===== src/rtl/spi_lcd_pkg.sv =====
// Shared types for the LCD-side SPI receiver.
// Latency: n/a (types and constants only).
// Backpressure: n/a.
package spi_lcd_pkg;

    localparam int LCD_BYTE_W = 8;

    // One received byte tagged with its D/C flag (0 = command, 1 = data).
    typedef struct packed {
        logic                  dc;
        logic [LCD_BYTE_W-1:0] data;
    } lcd_word_t;

    // IDLE while chip select is high, SHIFT while a frame is open.
    typedef enum logic {
        IDLE  = 1'b0,
        SHIFT = 1'b1
    } rx_state_t;

endpackage


===== src/rtl/lcd_word_fifo.sv =====
// Synchronous FIFO of tagged LCD words.
// Latency: written word visible at head one cycle after push.
// Backpressure: caller must not push when full (unless popping) nor pop when empty.
// Ports: clk, reset_n, push/push_data/full (write side), pop/empty/head (read side).
module lcd_word_fifo
    import spi_lcd_pkg::*;
#(
    parameter int FIFO_DEPTH = 4
) (
    input  logic      clk,
    input  logic      reset_n,
    input  logic      push,
    input  lcd_word_t push_data,
    output logic      full,
    input  logic      pop,
    output logic      empty,
    output lcd_word_t head
);

    localparam int AW = $clog2(FIFO_DEPTH);

    // Pointers carry one extra wrap bit so full and empty are distinguishable.
    logic [AW:0] wr_ptr;
    logic [AW:0] rd_ptr;
    lcd_word_t   mem [FIFO_DEPTH];

    always_ff @(posedge clk or negedge reset_n) begin
        if (!reset_n) begin
            wr_ptr <= '0;
            rd_ptr <= '0;
        end else begin
            if (push) begin
                wr_ptr <= wr_ptr + 1'b1;
            end
            if (pop) begin
                rd_ptr <= rd_ptr + 1'b1;
            end
        end
    end

    // A push while full and popping overwrites the slot being vacated;
    // the head read this cycle still sees the old contents.
    always_ff @(posedge clk) begin
        if (push) begin
            mem[wr_ptr[AW-1:0]] <= push_data;
        end
    end

    assign empty = (wr_ptr == rd_ptr);
    assign full  = (wr_ptr[AW] != rd_ptr[AW]) && (wr_ptr[AW-1:0] == rd_ptr[AW-1:0]);
    assign head  = mem[rd_ptr[AW-1:0]];

endmodule


===== src/rtl/sync_chain.sv =====
// Multi-flop synchroniser for a single asynchronous level into clk.
// Latency: STAGES clk cycles.
// Backpressure: none; samples every cycle.
// Ports: clk, reset_n (async active-low), d (async input), q (synchronised).
module sync_chain #(
    parameter int   STAGES  = 2,
    parameter logic RST_VAL = 1'b0
) (
    input  logic clk,
    input  logic reset_n,
    input  logic d,
    output logic q
);

    logic [STAGES-1:0] ff;

    always_ff @(posedge clk or negedge reset_n) begin
        if (!reset_n) begin
            ff <= {STAGES{RST_VAL}};
        end else begin
            ff <= {ff[STAGES-2:0], d};
        end
    end

    assign q = ff[STAGES-1];

endmodule


===== src/rtl/spi_lcd_rx.sv =====
// SPI mode-0 target for the LCD link: deserialises bytes into D/C-tagged words.
// Latency: 8th spi_clk rise at the pin to out_valid is SYNC_STAGES + 2 clk cycles.
// Backpressure: out_valid/out_ready; a completed byte arriving with the FIFO full is dropped (overflow pulse).
// Ports: clk, reset_n; SPI pins spi_clk/spi_mosi/spi_cs_n/lcd_dc;
//        out_valid/out_ready/out_data/out_dc word stream; busy, overflow, frame_err status.
module spi_lcd_rx
    import spi_lcd_pkg::*;
#(
    parameter int FIFO_DEPTH  = 4,
    parameter int SYNC_STAGES = 2
) (
    input  logic                  clk,
    input  logic                  reset_n,
    input  logic                  spi_clk,
    input  logic                  spi_mosi,
    input  logic                  spi_cs_n,
    input  logic                  lcd_dc,
    output logic                  out_valid,
    input  logic                  out_ready,
    output logic [LCD_BYTE_W-1:0] out_data,
    output logic                  out_dc,
    output logic                  busy,
    output logic                  overflow,
    output logic                  frame_err
);

    localparam int BIT_CNT_W = $clog2(LCD_BYTE_W);
    localparam logic [BIT_CNT_W-1:0] LAST_BIT = BIT_CNT_W'(LCD_BYTE_W - 1);

    // ---------------------------------------------------------------- sync
    logic spi_clk_s, mosi_s, cs_n_s, dc_s;
    logic sync_ok;

    sync_chain #(.STAGES(SYNC_STAGES), .RST_VAL(1'b0)) u_sync_clk (
        .clk(clk), .reset_n(reset_n), .d(spi_clk), .q(spi_clk_s)
    );
    sync_chain #(.STAGES(SYNC_STAGES), .RST_VAL(1'b0)) u_sync_mosi (
        .clk(clk), .reset_n(reset_n), .d(spi_mosi), .q(mosi_s)
    );
    sync_chain #(.STAGES(SYNC_STAGES), .RST_VAL(1'b1)) u_sync_cs (
        .clk(clk), .reset_n(reset_n), .d(spi_cs_n), .q(cs_n_s)
    );
    sync_chain #(.STAGES(SYNC_STAGES), .RST_VAL(1'b0)) u_sync_dc (
        .clk(clk), .reset_n(reset_n), .d(lcd_dc), .q(dc_s)
    );

    // Goes high once the cs chain has flushed its reset value, i.e. when
    // cs_n_s first reflects the real pin after reset release.
    sync_chain #(.STAGES(SYNC_STAGES), .RST_VAL(1'b0)) u_sync_ok (
        .clk(clk), .reset_n(reset_n), .d(1'b1), .q(sync_ok)
    );

    // -------------------------------------------------------- edge detect
    logic spi_clk_d, cs_n_d;
    logic spi_rise, cs_rise;

    always_ff @(posedge clk or negedge reset_n) begin
        if (!reset_n) begin
            spi_clk_d <= 1'b0;
            cs_n_d    <= 1'b1;
        end else begin
            spi_clk_d <= spi_clk_s;
            cs_n_d    <= cs_n_s;
        end
    end

    assign spi_rise = spi_clk_s & ~spi_clk_d;
    assign cs_rise  = cs_n_s & ~cs_n_d;

    // ------------------------------------------------------ shift engine
    rx_state_t               state;
    logic                    armed;
    logic [BIT_CNT_W-1:0]    bit_cnt;
    logic [LCD_BYTE_W-1:0]   shreg;
    logic                    word_dc;
    logic                    word_vld;

    always_ff @(posedge clk or negedge reset_n) begin
        if (!reset_n) begin
            state     <= IDLE;
            armed     <= 1'b0;
            bit_cnt   <= '0;
            shreg     <= '0;
            word_dc   <= 1'b0;
            word_vld  <= 1'b0;
            frame_err <= 1'b0;
        end else begin
            word_vld  <= 1'b0;
            frame_err <= 1'b0;

            // A frame may only open after cs has been seen high post-reset,
            // so a reset in mid-frame never locks onto a partial stream.
            if (sync_ok && cs_n_s) begin
                armed <= 1'b1;
            end

            case (state)
                IDLE: begin
                    if (armed && !cs_n_s) begin
                        state <= SHIFT;
                    end
                end
                SHIFT: begin
                    if (cs_n_s) begin
                        state <= IDLE;
                    end else if (spi_rise) begin
                        shreg   <= {shreg[LCD_BYTE_W-2:0], mosi_s};
                        bit_cnt <= bit_cnt + 1'b1;
                        if (bit_cnt == LAST_BIT) begin
                            // shreg holds the full byte next cycle, when it is pushed.
                            word_dc  <= dc_s;
                            word_vld <= 1'b1;
                        end
                    end
                end
                default: state <= IDLE;
            endcase

            if (cs_rise && (bit_cnt != '0)) begin
                bit_cnt   <= '0;
                shreg     <= '0;
                frame_err <= 1'b1;
            end
        end
    end

    // --------------------------------------------------------------- FIFO
    logic      fifo_full, fifo_empty, fifo_push, fifo_pop;
    lcd_word_t fifo_head;
    lcd_word_t push_word;

    assign push_word = '{dc: word_dc, data: shreg};
    assign fifo_pop  = out_valid & out_ready;
    // Full is judged after a same-cycle pop, so push+pop while full succeeds.
    assign fifo_push = word_vld & (~fifo_full | fifo_pop);

    lcd_word_fifo #(.FIFO_DEPTH(FIFO_DEPTH)) u_fifo (
        .clk       (clk),
        .reset_n   (reset_n),
        .push      (fifo_push),
        .push_data (push_word),
        .full      (fifo_full),
        .pop       (fifo_pop),
        .empty     (fifo_empty),
        .head      (fifo_head)
    );

    always_ff @(posedge clk or negedge reset_n) begin
        if (!reset_n) begin
            overflow <= 1'b0;
        end else begin
            overflow <= word_vld & fifo_full & ~fifo_pop;
        end
    end

    // -------------------------------------------------------------- outputs
    assign out_valid = ~fifo_empty;
    // Masked when empty so the unreset storage never shows on the outputs.
    assign out_data  = fifo_empty ? '0   : fifo_head.data;
    assign out_dc    = fifo_empty ? 1'b0 : fifo_head.dc;
    assign busy      = (state == SHIFT) || (bit_cnt != '0);

endmodule


===== config.mk =====
export PLATFORM = asap7
export DESIGN_NAME = spi_lcd_rx
export DESIGN_NICKNAME = d
export VERILOG_FILES = /design/src/rtl/spi_lcd_pkg.sv /design/src/rtl/lcd_word_fifo.sv /design/src/rtl/sync_chain.sv /design/src/rtl/spi_lcd_rx.sv
export SDC_FILE = /design/constraint.sdc
export NUM_CORES = 1
export LEC_CHECK = 0
export ABC_AREA = 1
export BUFFER_PORTS_ARGS = -buffer_cell BUFx2_ASAP7_75t_R
export CORE_MARGIN = 1.2
export CORE_UTILIZATION = 40
export CORNER = TC
export CTS_CLUSTER_DIAMETER = 5
export DETAILED_ROUTE_END_ITERATION = 10
export HOLD_SLACK_MARGIN = 10.0
export PLACE_DENSITY_LB_ADDON = 0.25
export SETUP_SLACK_MARGIN = 15.0
export SYNTH_ARGS = -nofsm -noshare
export SYNTH_HDL_FRONTEND = slang
export SYNTH_SLANG_ARGS = --single-unit

===== constraint.sdc =====
# times in ps, capacitances in fF
create_clock -name clk -period 380 [get_ports clk]
set_clock_uncertainty 10 [all_clocks]
set_input_delay 76 -clock clk [delete_from_list [all_inputs] [get_ports clk]]
set_output_delay 76 -clock clk [all_outputs]
set_load 5 [all_outputs]

==> results.json, run 1 <==
{
  "multi_input_area_sq_um": 26.7,
  "die_area_sq_um": 202,
  "drtAntennaViolNets": 0,
  "synth_most_common_cell": "INVx1",
  "fin_ws_ps": 17.5,
  "cts_tree": "built",
  "io_buffer_count": 19,
  "rsz0062_at_grt": "yes",
  "grt_pass1_wl_um": 1540,
  "leakage_nw": 50.2,
  "grt_pass1_vias": 3136,
  "worstPathRequired_ps": 294,
  "place_congestion": 0.531,
  "stdcell_area_sq_um": 63.8,
  "ys_types": 28,
  "vias_per_cell": 6.13,
  "status": "complete, no violations",
  "ff2ff_path_depth": 8,
  "yosysTopAreaCellShare": 0.238,
  "rr_endpoint": "u_fifo.mem[1][7]$_DFFE_PP_",
  "synth_area_sq_um": 55.7,
  "fin_crit_sh": 0.954,
  "path_class": "flip-flop to output pin",
  "synth_area_leader_cell": "DFFASRHQNx1",
  "max_stage_delay_ps": 65,
  "syn_inst": 378,
  "cp-end-kind": "output pin",
  "tns_ps": 0,
  "dp_slack_ps": 51.7,
  "initialDrtViolationCount": 82,
  "crit_start": "u_fifo.rd_ptr[0]$_DFFE_PN0P_",
  "r2r_slack_ps": 62,
  "worstPathArrival_ps": 276,
  "seq_area_sq_um": 23.8,
  "hpwlAfterDp_um": 645,
  "critical-path-slowest-cell": "DFFASRHQNx1",
  "ctsRootBufferMaster": "BUFx4",
  "drc": 0,
  "yosysWarningCount": 1,
  "final_core_util": 0.469,
  "die-height_um": 14.2,
  "period_needed_ps": 362,
  "synth_area_leaders": "DFFASRHQNx1 (24%), DFFHQNx1 (19%), NAND3x1 (10%)",
  "drt-wirelength-per-cell_um": 1.77,
  "hp-class": "primary input to flip-flop",
  "htreeDepth": 3,
  "worst_slew_pin_slew_ps": 135,
  "track_usage": 0.0625,
  "final_nets": 461,
  "hp-start": "spi_clk",
  "cp_cell_sequence": "BUFx3 -> XOR2x1 -> NOR2x2 -> NAND2x2 -> OA21x2 -> BUFx6f",
  "start_util": 0.409,
  "worstReg2RegStart": "u_fifo.rd_ptr[0]$_DFFE_PN0P_",
  "cts.clk_slew.worst_paths_ps": 24,
  "place_area_sq_um": 59.7,
  "slew_headroom": 0.578,
  "worstSetupEndpoint": "out_dc",
  "drv_cap": 0,
  "grt_max_degree": 37,
  "die_x_um": 14.2,
  "crit_fanout": 6,
  "core_sq_um": 136,
  "overflow": 0,
  "slew_viol_final": 0,
  "finalWirelength_um": 963,
  "p_per_area_nw_per_um2": 10500,
  "maxClockFrequency_mhz": 2760,
  "antenna_cells": 0,
  "synthArstFlopShare": 0.493,
  "vias": 3343,
  "cts_sinks": 71,
  "rows": 43,
  "synth_area_per_cell_sq_um": 0.147,
  "synth_seq_cells": 71,
  "vdd_drop_max_mv": 2.95,
  "ys_seq_area_frac": 0.427,
  "fillerInstances": 692,
  "hold_viol": 0,
  "clkLatencyLatePin_ps": 63,
  "clock_path_buffers": 2,
  "io_pins": 20,
  "setup_viol": 0,
  "yosys-top-cells-count": "INVx1 (69), OAI21x1 (42), NAND2x1 (37)",
  "numCtsBuffers": 9,
  "drt-pass1-iter-count": 3,
  "area_growth_pct": 14.7,
  "drive_gt1_frac": 0.290,
  "start_kind": "flip-flop",
  "ys.flop_type": "DFFHQNx1"
}
==> state kept, by name, summed over array words and instances, names as in the netlist <==
name            count
u_sync_clk.ff       2
u_fifo.wr_ptr       3
u_fifo.mem         36
word_dc             1
armed               1
frame_err           1
u_sync_dc.ff        2
u_sync_cs.ff        2
shreg               8
spi_clk_d           1
bit_cnt             3
u_sync_ok.ff        2
cs_n_d              1
u_sync_mosi.ff      2
word_vld            1
state               1
u_fifo.rd_ptr       3
overflow            1
==> power by group <==
group          internal, mW  leakage (nW)  switching, mW  total, mW
Combinational         0.141          34.7          0.161      0.302
Clock                0.0617          1.88         0.0815      0.143
Sequential            0.211          13.6         0.0118      0.223
Total                 0.414          50.2          0.254      0.668
==> layout make-up <==
type / count / share of cell area
Multi-Input combinational cell: 218 / 0.418
Sequential cell: 71 / 0.372
Timing Repair Buffer: 48 / 0.0726
Inverter: 70 / 0.0484
Tap cell: 86 / 0.0393
Tie cell: 36 / 0.0247
Clock buffer: 11 / 0.0187
Clock inverter: 5 / 0.00617
==> how the worst min path moves through the flow <==
stage | end | slack (ps) | depth (start not counted)
floorplan | u_sync_clk.ff[1]$_DFF_PN0_ | 37 | 1
global placement | u_sync_cs.ff[1]$_DFF_PN1_ | 37 | 1
detailed placement | u_sync_cs.ff[1]$_DFF_PN1_ | 37 | 1
CTS | u_sync_cs.ff[0]$_DFF_PN1_ | 14 | 2
global route | u_sync_cs.ff[0]$_DFF_PN1_ | 11 | 2
finish | u_sync_clk.ff[0]$_DFF_PN0_ | 17 | 2
==> layout by cell type, fill, tap and decap left out, drive strengths merged <==
cell type and instances:
TIEHI 36, NAND3 36, NOR2 12, INV 75, AND2 3, AO22 9, AND3 2, OR2 1
XOR2 8, OA21 29, OAI21 42, AOI21 4, OAI22 8, AOI211 1, DFFASRHQN 35, OR3 1
XNOR2 2, AO21 2, DFFHQN 36, NAND2 58, BUF 59
==> what timing repair did <==
item / 4_1_cts / 5_1_grt
setup buffers: 10 / 0
cloned: 2 / 1
hold endpoints to repair: 16 / 0
hold buffers: 5 / 0
pin swaps: 3 / 2
endpoints found under the setup margin: 10 / 10
resized for setup: 29 / 5
==> metal layers <==
metal  GRT usage  routed length, um  up-vias
M1             -                  -     1314
M2         0.134                389     1912
M3         0.131                504       91
M4        0.0158                 43       26
M5        0.0234                 26        0
M6             0                  0        0
M7             0                  0        -
==> through the flow <==
stage / power (mW) / hold slack [ps] / cells
3_5_place_dp: 0.470 / 37.5 / 511
3_3_place_gp: 0.468 / 36.7 / 511
2_1_floorplan: 0.431 / 36.6 / 413
4_1_cts: 0.668 / 14.0 / 544
6_report: 0.668 / 16.9 / 545
5_1_grt: 0.692 / 11.0 / 545
==> critical path: cells and delay by family (launching register included) <==
kind                   cells  cell delay [ps]
buffers and inverters      2               44
XOR/XNOR                   1               27
flip-flops                 1               65
AND/OR/NAND/NOR            2               47
AO/OA/AOI/OAI              1               29
==> cells by family (layout without fill, tap and decap cells) <==
| group | after synthesis | after routing | share of synthesized area |
|---|---|---|---|
| buffers and inverters | 91 | 134 | 0.104 |
| AND/OR/NAND/NOR | 110 | 113 | 0.241 |
| other | 1 | 36 | 0.000786 |
| AO/OA/AOI/OAI | 95 | 95 | 0.198 |
| flip-flops | 71 | 71 | 0.427 |
| XOR/XNOR | 10 | 10 | 0.0293 |
Note: power is estimated with default switching activity, not from simulation.
==> run 2, diff against run 1 <==
CTS_BUF_LIST = BUFx8_ASAP7_75t_R   (was default)
==> run 2 against run 1 <==
Compared with the run above:
- sequential share of layout area about the same
- final area barely moved
- largest cell class unchanged
- power is 3.5% higher
- non-clock buffer count decreased by 1
- wire length is 1.3% higher
- global-route usage is 0.067 points lower
- critical path type unchanged
==> results.json, run 2 (same netlist as run 1, synthesis figures left out) <==
{
  "grt_pass1_vias": 3074,
  "initialDrtViolationCount": 55,
  "power_mw": 0.692,
  "hp-start": "spi_mosi",
  "drive_gt1_frac": 0.288,
  "path_class": "flip-flop to output pin",
  "vias": 3346,
  "final_nets": 460,
  "fin_ws_ps": 22.3,
  "hp-class": "primary input to flip-flop",
  "stdcell_area_sq_um": 63.9,
  "holdPathEnd": "u_sync_mosi.ff[0]$_DFF_PN0_",
  "hold_slack_ps": 14.0,
  "worstPathArrival_ps": 272,
  "grt_max_degree": 37,
  "worstHoldPathCells": 1,
  "p_per_area_nw_per_um2": 10800,
  "die_area_sq_um": 202,
  "ctsRootBufferMaster": "BUFx8",
  "period_needed_ps": 358,
  "largest_register_ffs": 36,
  "final_cell_mix": "INVx1 (69), OAI21x1 (42)",
  "drv_cap": 0,
  "hold_viol": 0,
  "slew_headroom": 0.576,
  "worst_slew_pin_slew_ps": 136,
  "cts_tree": "built",
  "mostFrequentLayoutCell": "INVx1",
  "place_area_sq_um": 59.7,
  "final_core_util": 0.470,
  "grt_pass1_wl_um": 1520,
  "dp_slack_ps": 51.7,
  "die_x_um": 14.2,
  "htreeDepth": 3,
  "io_buffer_count": 19,
  "leakage_nw": 49.8,
  "start_util": 0.409,
  "drc": 0,
  "rows": 43,
  "post-place-cells": 511,
  "die-height_um": 14.2,
  "fin_crit_sh": 0.941,
  "track_usage": 0.0619,
  "drt-wirelength-per-cell_um": 1.79,
  "overflow": 0,
  "tns_ps": 0,
  "slew_viol_final": 0,
  "worstReg2RegStart": "u_fifo.rd_ptr[0]$_DFFE_PN0P_",
  "io_pins": 20,
  "cts.clk_slew.worst_paths_ps": 16,
  "crit_fanout": 6,
  "post_layout_nonfiller_instances": 544,
  "clkLatencyLatePin_ps": 54,
  "r2r_slack_ps": 65,
  "rr_endpoint": "u_fifo.mem[1][7]$_DFFE_PP_",
  "start_kind": "flip-flop",
  "drtAntennaViolNets": 0,
  "vias_per_cell": 6.15,
  "numCtsBuffers": 9,
  "place_congestion": 0.531,
  "finalWirelength_um": 976,
  "hpwlAfterDp_um": 645,
  "cp-end-kind": "output pin",
  "setup_viol": 0,
  "area_growth_pct": 14.7,
  "rsz0062_at_grt": "yes",
  "core_sq_um": 136,
  "drt-pass1-iter-count": 3,
  "status": "complete, no violations",
  "cts_sinks": 71,
  "fillerInstances": 685,
  "antenna_cells": 0,
  "clock_path_buffers": 2,
  "maxClockFrequency_mhz": 2800,
  "vdd_drop_max_mv": 3.42,
  "ff2ff_path_depth": 8,
  "worstPathRequired_ps": 294
}
==> run 2: power breakdown <==
| group | leakage, nW | internal, mW | switching (mW) |
|---|---|---|---|
| logic | 33.5 | 0.133 | 0.161 |
| registers | 13.6 | 0.213 | 0.0130 |
| clock network | 2.66 | 0.0870 | 0.0856 |
==> run 2: cell type report <==
| class | instances | area (sq um) | share of cell area |
|---|---|---|---|
| Clock buffer | 9 | 1.57 | 0.0247 |
| Clock inverter | 7 | 0.496 | 0.00776 |
| Inverter | 70 | 3.09 | 0.0484 |
| Multi-Input combinational cell | 218 | 26.7 | 0.419 |
| Sequential cell | 71 | 23.8 | 0.372 |
| Tap cell | 86 | 2.51 | 0.0393 |
| Tie cell | 36 | 1.57 | 0.0247 |
| Timing Repair Buffer | 47 | 4.13 | 0.0646 |
==> run 2: worst max path at each step <==
stage / slack, ps / endpoint / depth (start not counted) / from
global route: 13 / out_data[4] / 5 / u_fifo.rd_ptr[2]$_DFFE_PN0P_
floorplan: 72 / out_data[0] / 5 / u_fifo.wr_ptr[2]$_DFFE_PN0P_
CTS: 13 / out_dc / 6 / u_fifo.rd_ptr[0]$_DFFE_PN0P_
global placement: 54 / out_dc / 5 / u_fifo.wr_ptr[2]$_DFFE_PN0P_
finish: 22 / out_data[4] / 6 / u_fifo.rd_ptr[0]$_DFFE_PN0P_
detailed placement: 52 / out_dc / 6 / u_fifo.rd_ptr[0]$_DFFE_PN0P_
==> run 2: repair_timing <==
item                                    in CTS  in global routing
pin swaps                                    0                  3
endpoints found under the hold margin        0                  3
setup buffers                                2                  9
endpoints found under the setup margin      10                  9
resized for setup                            5                 14
cloned                                       1                  2
hold buffers                                 0                  3
==> run 2: critical path, stage by stage (launching register included) <==
cell         delay (ps)
DFFASRHQNx1          63
BUFx3                25
XOR2x1               27
NOR2x2               22
NAND2x2              26
OA21x2               26
BUFx2                27
==> run 2: metal layers <==
| layer | share of wire | vias up | wire [um] | track usage |
|---|---|---|---|---|
| M1 | - | 1312 | - | - |
| M2 | 0.40 | 1895 | 389 | 0.133 |
| M3 | 0.52 | 113 | 511 | 0.127 |
| M4 | 0.049 | 26 | 48 | 0.0174 |
| M5 | 0.027 | 0 | 26 | 0.0240 |
| M6 | 0 | 0 | 0 | 0 |
| M7 | 0 | - | 0 | 0 |
==> run 3, diff against run 2 <==
CTS_BUF_LIST = BUFx4_ASAP7_75t_R BUFx8_ASAP7_75t_R   (was BUFx8_ASAP7_75t_R)
==> run 3 against run 2 <==
Compared with the run above:
- die area stayed put
- flip-flop and latch count stayed put
- critical endpoint is now out_dc
- largest power group unchanged
- register-to-register slack worse by 3 ps
==> results.json, run 3 (same netlist as run 1, synthesis figures left out) <==
{
  "numCtsBuffers": 9,
  "worstPathRequired_ps": 294,
  "crit_start": "u_fifo.rd_ptr[0]$_DFFE_PN0P_",
  "path_class": "flip-flop to output pin",
  "ff2ff_path_depth": 8,
  "cp-end-kind": "output pin",
  "drv_cap": 0,
  "vias": 3315,
  "core_sq_um": 136,
  "m4_usage": 0.0158,
  "cts_sinks": 71,
  "hp-class": "primary input to flip-flop",
  "grt_use_m2": 0.134,
  "clkLatencyLatePin_ps": 64,
  "initialDrtViolationCount": 79,
  "place_congestion": 0.531,
  "final_cell_mix": "INVx1 (68), OAI21x1 (42)",
  "post-place-cells": 511,
  "stdcell_area_sq_um": 63.9,
  "start_kind": "flip-flop",
  "start_util": 0.409,
  "fin_crit_sh": 0.953,
  "grt_pass1_vias": 3144,
  "rsz0062_at_grt": "yes",
  "hold_slack_ps": 17.0,
  "die_area_sq_um": 202,
  "status": "complete, no violations",
  "antenna_cells": 0,
  "drc": 0,
  "power_mw": 0.664,
  "ctsRootBufferMaster": "BUFx4",
  "worstSetupEndpoint": "out_dc",
  "drive_gt1_frac": 0.292,
  "worstPathArrival_ps": 276,
  "clock_path_buffers": 2,
  "vias_per_cell": 6.08,
  "track_usage": 0.0634,
  "p_sw_mw": 0.256,
  "cp_cell_sequence": "BUFx3 -> XOR2x1 -> NOR2x2 -> NAND2x2 -> OA21x2 -> BUFx6f",
  "cts_tree": "built",
  "tns_ps": 0,
  "maxClockFrequency_mhz": 2760,
  "critical-path-slowest-cell": "DFFASRHQNx1",
  "grt_pass1_wl_um": 1560,
  "die-height_um": 14.2,
  "slew_viol_final": 0,
  "setup_viol": 0,
  "cts.clk_slew.worst_paths_ps": 24,
  "worstReg2RegStart": "u_fifo.rd_ptr[0]$_DFFE_PN0P_",
  "place_area_sq_um": 59.7,
  "grt_util_m3": 0.134,
  "overflow": 0,
  "final_nets": 461,
  "p_comb_frac": 0.461,
  "r2r_slack_ps": 62,
  "htreeDepth": 3,
  "p_per_area_nw_per_um2": 10400,
  "grt.busiest_layer": "M3",
  "clockPowerShare": 0.203,
  "drt-pass1-iter-count": 3,
  "mostFrequentLayoutCell": "INVx1",
  "vdd_drop_max_mv": 2.98,
  "rr_endpoint": "u_fifo.mem[1][4]$_DFFE_PP_",
  "seqPwrFrac": 0.335,
  "drt-wirelength-per-cell_um": 1.76,
  "die_x_um": 14.2,
  "hold_viol": 0,
  "post_layout_nonfiller_instances": 545,
  "leakage_nw": 50.3,
  "crit_fanout": 6,
  "finalWirelength_um": 960,
  "io_pins": 20,
  "max_stage_delay_ps": 65,
  "slew_headroom": 0.570,
  "period_needed_ps": 362,
  "hpwlAfterDp_um": 645,
  "drtAntennaViolNets": 0,
  "grt_max_degree": 37,
  "io_buffer_count": 19,
  "area_growth_pct": 14.7,
  "rows": 43,
  "swShare": 0.385,
  "power.internal_mw": 0.408,
  "worst_slew_pin_slew_ps": 138,
  "largest_register_ffs": 36
}
==> run 3: cell types whose count changed in the layout (fill, tap and decap cells not counted), moves of 2 or more <==
cell,before,now
BUFx4,0,10
BUFx8,9,0
BUFx6f,4,11
BUFx3,25,19
BUFx2,17,15
==> run 3: power by group through the flow <==
stage,Combinational [mW],Sequential [mW],Clock [mW]
after floorplan,0.202,0.229,0
after global placement,0.236,0.231,0
after detailed placement,0.238,0.232,0
after CTS,0.301,0.223,0.138
after global routing,0.318,0.224,0.146
final,0.306,0.223,0.135
==> run 3: layer usage <==
layer / routed length, um / share of wire
M2: 389 / 0.41
M3: 502 / 0.52
M4: 41 / 0.043
M5: 27 / 0.028
M6: 0 / 0
M7: 0 / 0
==> run 3: area by class of cell <==
| class | count | area [sq um] |
|---|---|---|
| clock inverter | 6 | 0.452 |
| tap | 86 | 2.51 |
| fill | 701 | 72.2 |
| timing repair buffer | 48 | 4.71 |
| tie | 36 | 1.57 |
| multi-input combinational | 218 | 26.7 |
| sequential | 71 | 23.8 |
| clock buffer | 10 | 1.02 |
| inverter | 70 | 3.09 |
==> run 3: worst max-delay path, delay by kind of cell, from the launching register on <==
family                    cells  cell delay (ps)
xor gates and xnor gates      1               27
AOI/OAI and AO/OA             1               29
buffers and inverters         2               44
DFF                           1               65
and+or+nand+nor               2               46
==> run 3: timing repair <==
item,4_1_cts,5_1_grt
endpoints found under the setup margin,10,10
pin swaps,3,1
hold buffers,5,0
gates cloned,3,0
gates resized for setup,29,9
setup buffers,10,0
endpoints found under the hold margin,16,0
==> run 3: how the worst min path moves through the flow <==
stage | startpoint | endpoint | cells after the start
4_1_cts | spi_cs_n | u_sync_cs.ff[0]$_DFF_PN1_ | 2
6_report | spi_clk | u_sync_clk.ff[0]$_DFF_PN0_ | 2
3_3_place_gp | u_sync_cs.ff[0]$_DFF_PN1_ | u_sync_cs.ff[1]$_DFF_PN1_ | 1
3_5_place_dp | u_sync_cs.ff[0]$_DFF_PN1_ | u_sync_cs.ff[1]$_DFF_PN1_ | 1
2_1_floorplan | u_sync_clk.ff[0]$_DFF_PN0_ | u_sync_clk.ff[1]$_DFF_PN0_ | 1
5_1_grt | spi_cs_n | u_sync_cs.ff[0]$_DFF_PN1_ | 2
==> run 3: metrics by stage <==
step / setup WS (ps) / util
2_1_floorplan: 72.3 / -
3_5_place_dp: 51.7 / 0.439
6_report: 17.8 / 0.469
4_1_cts: 13.7 / 0.468
5_1_grt: 6.06 / 0.469
3_3_place_gp: 54.2 / 0.439
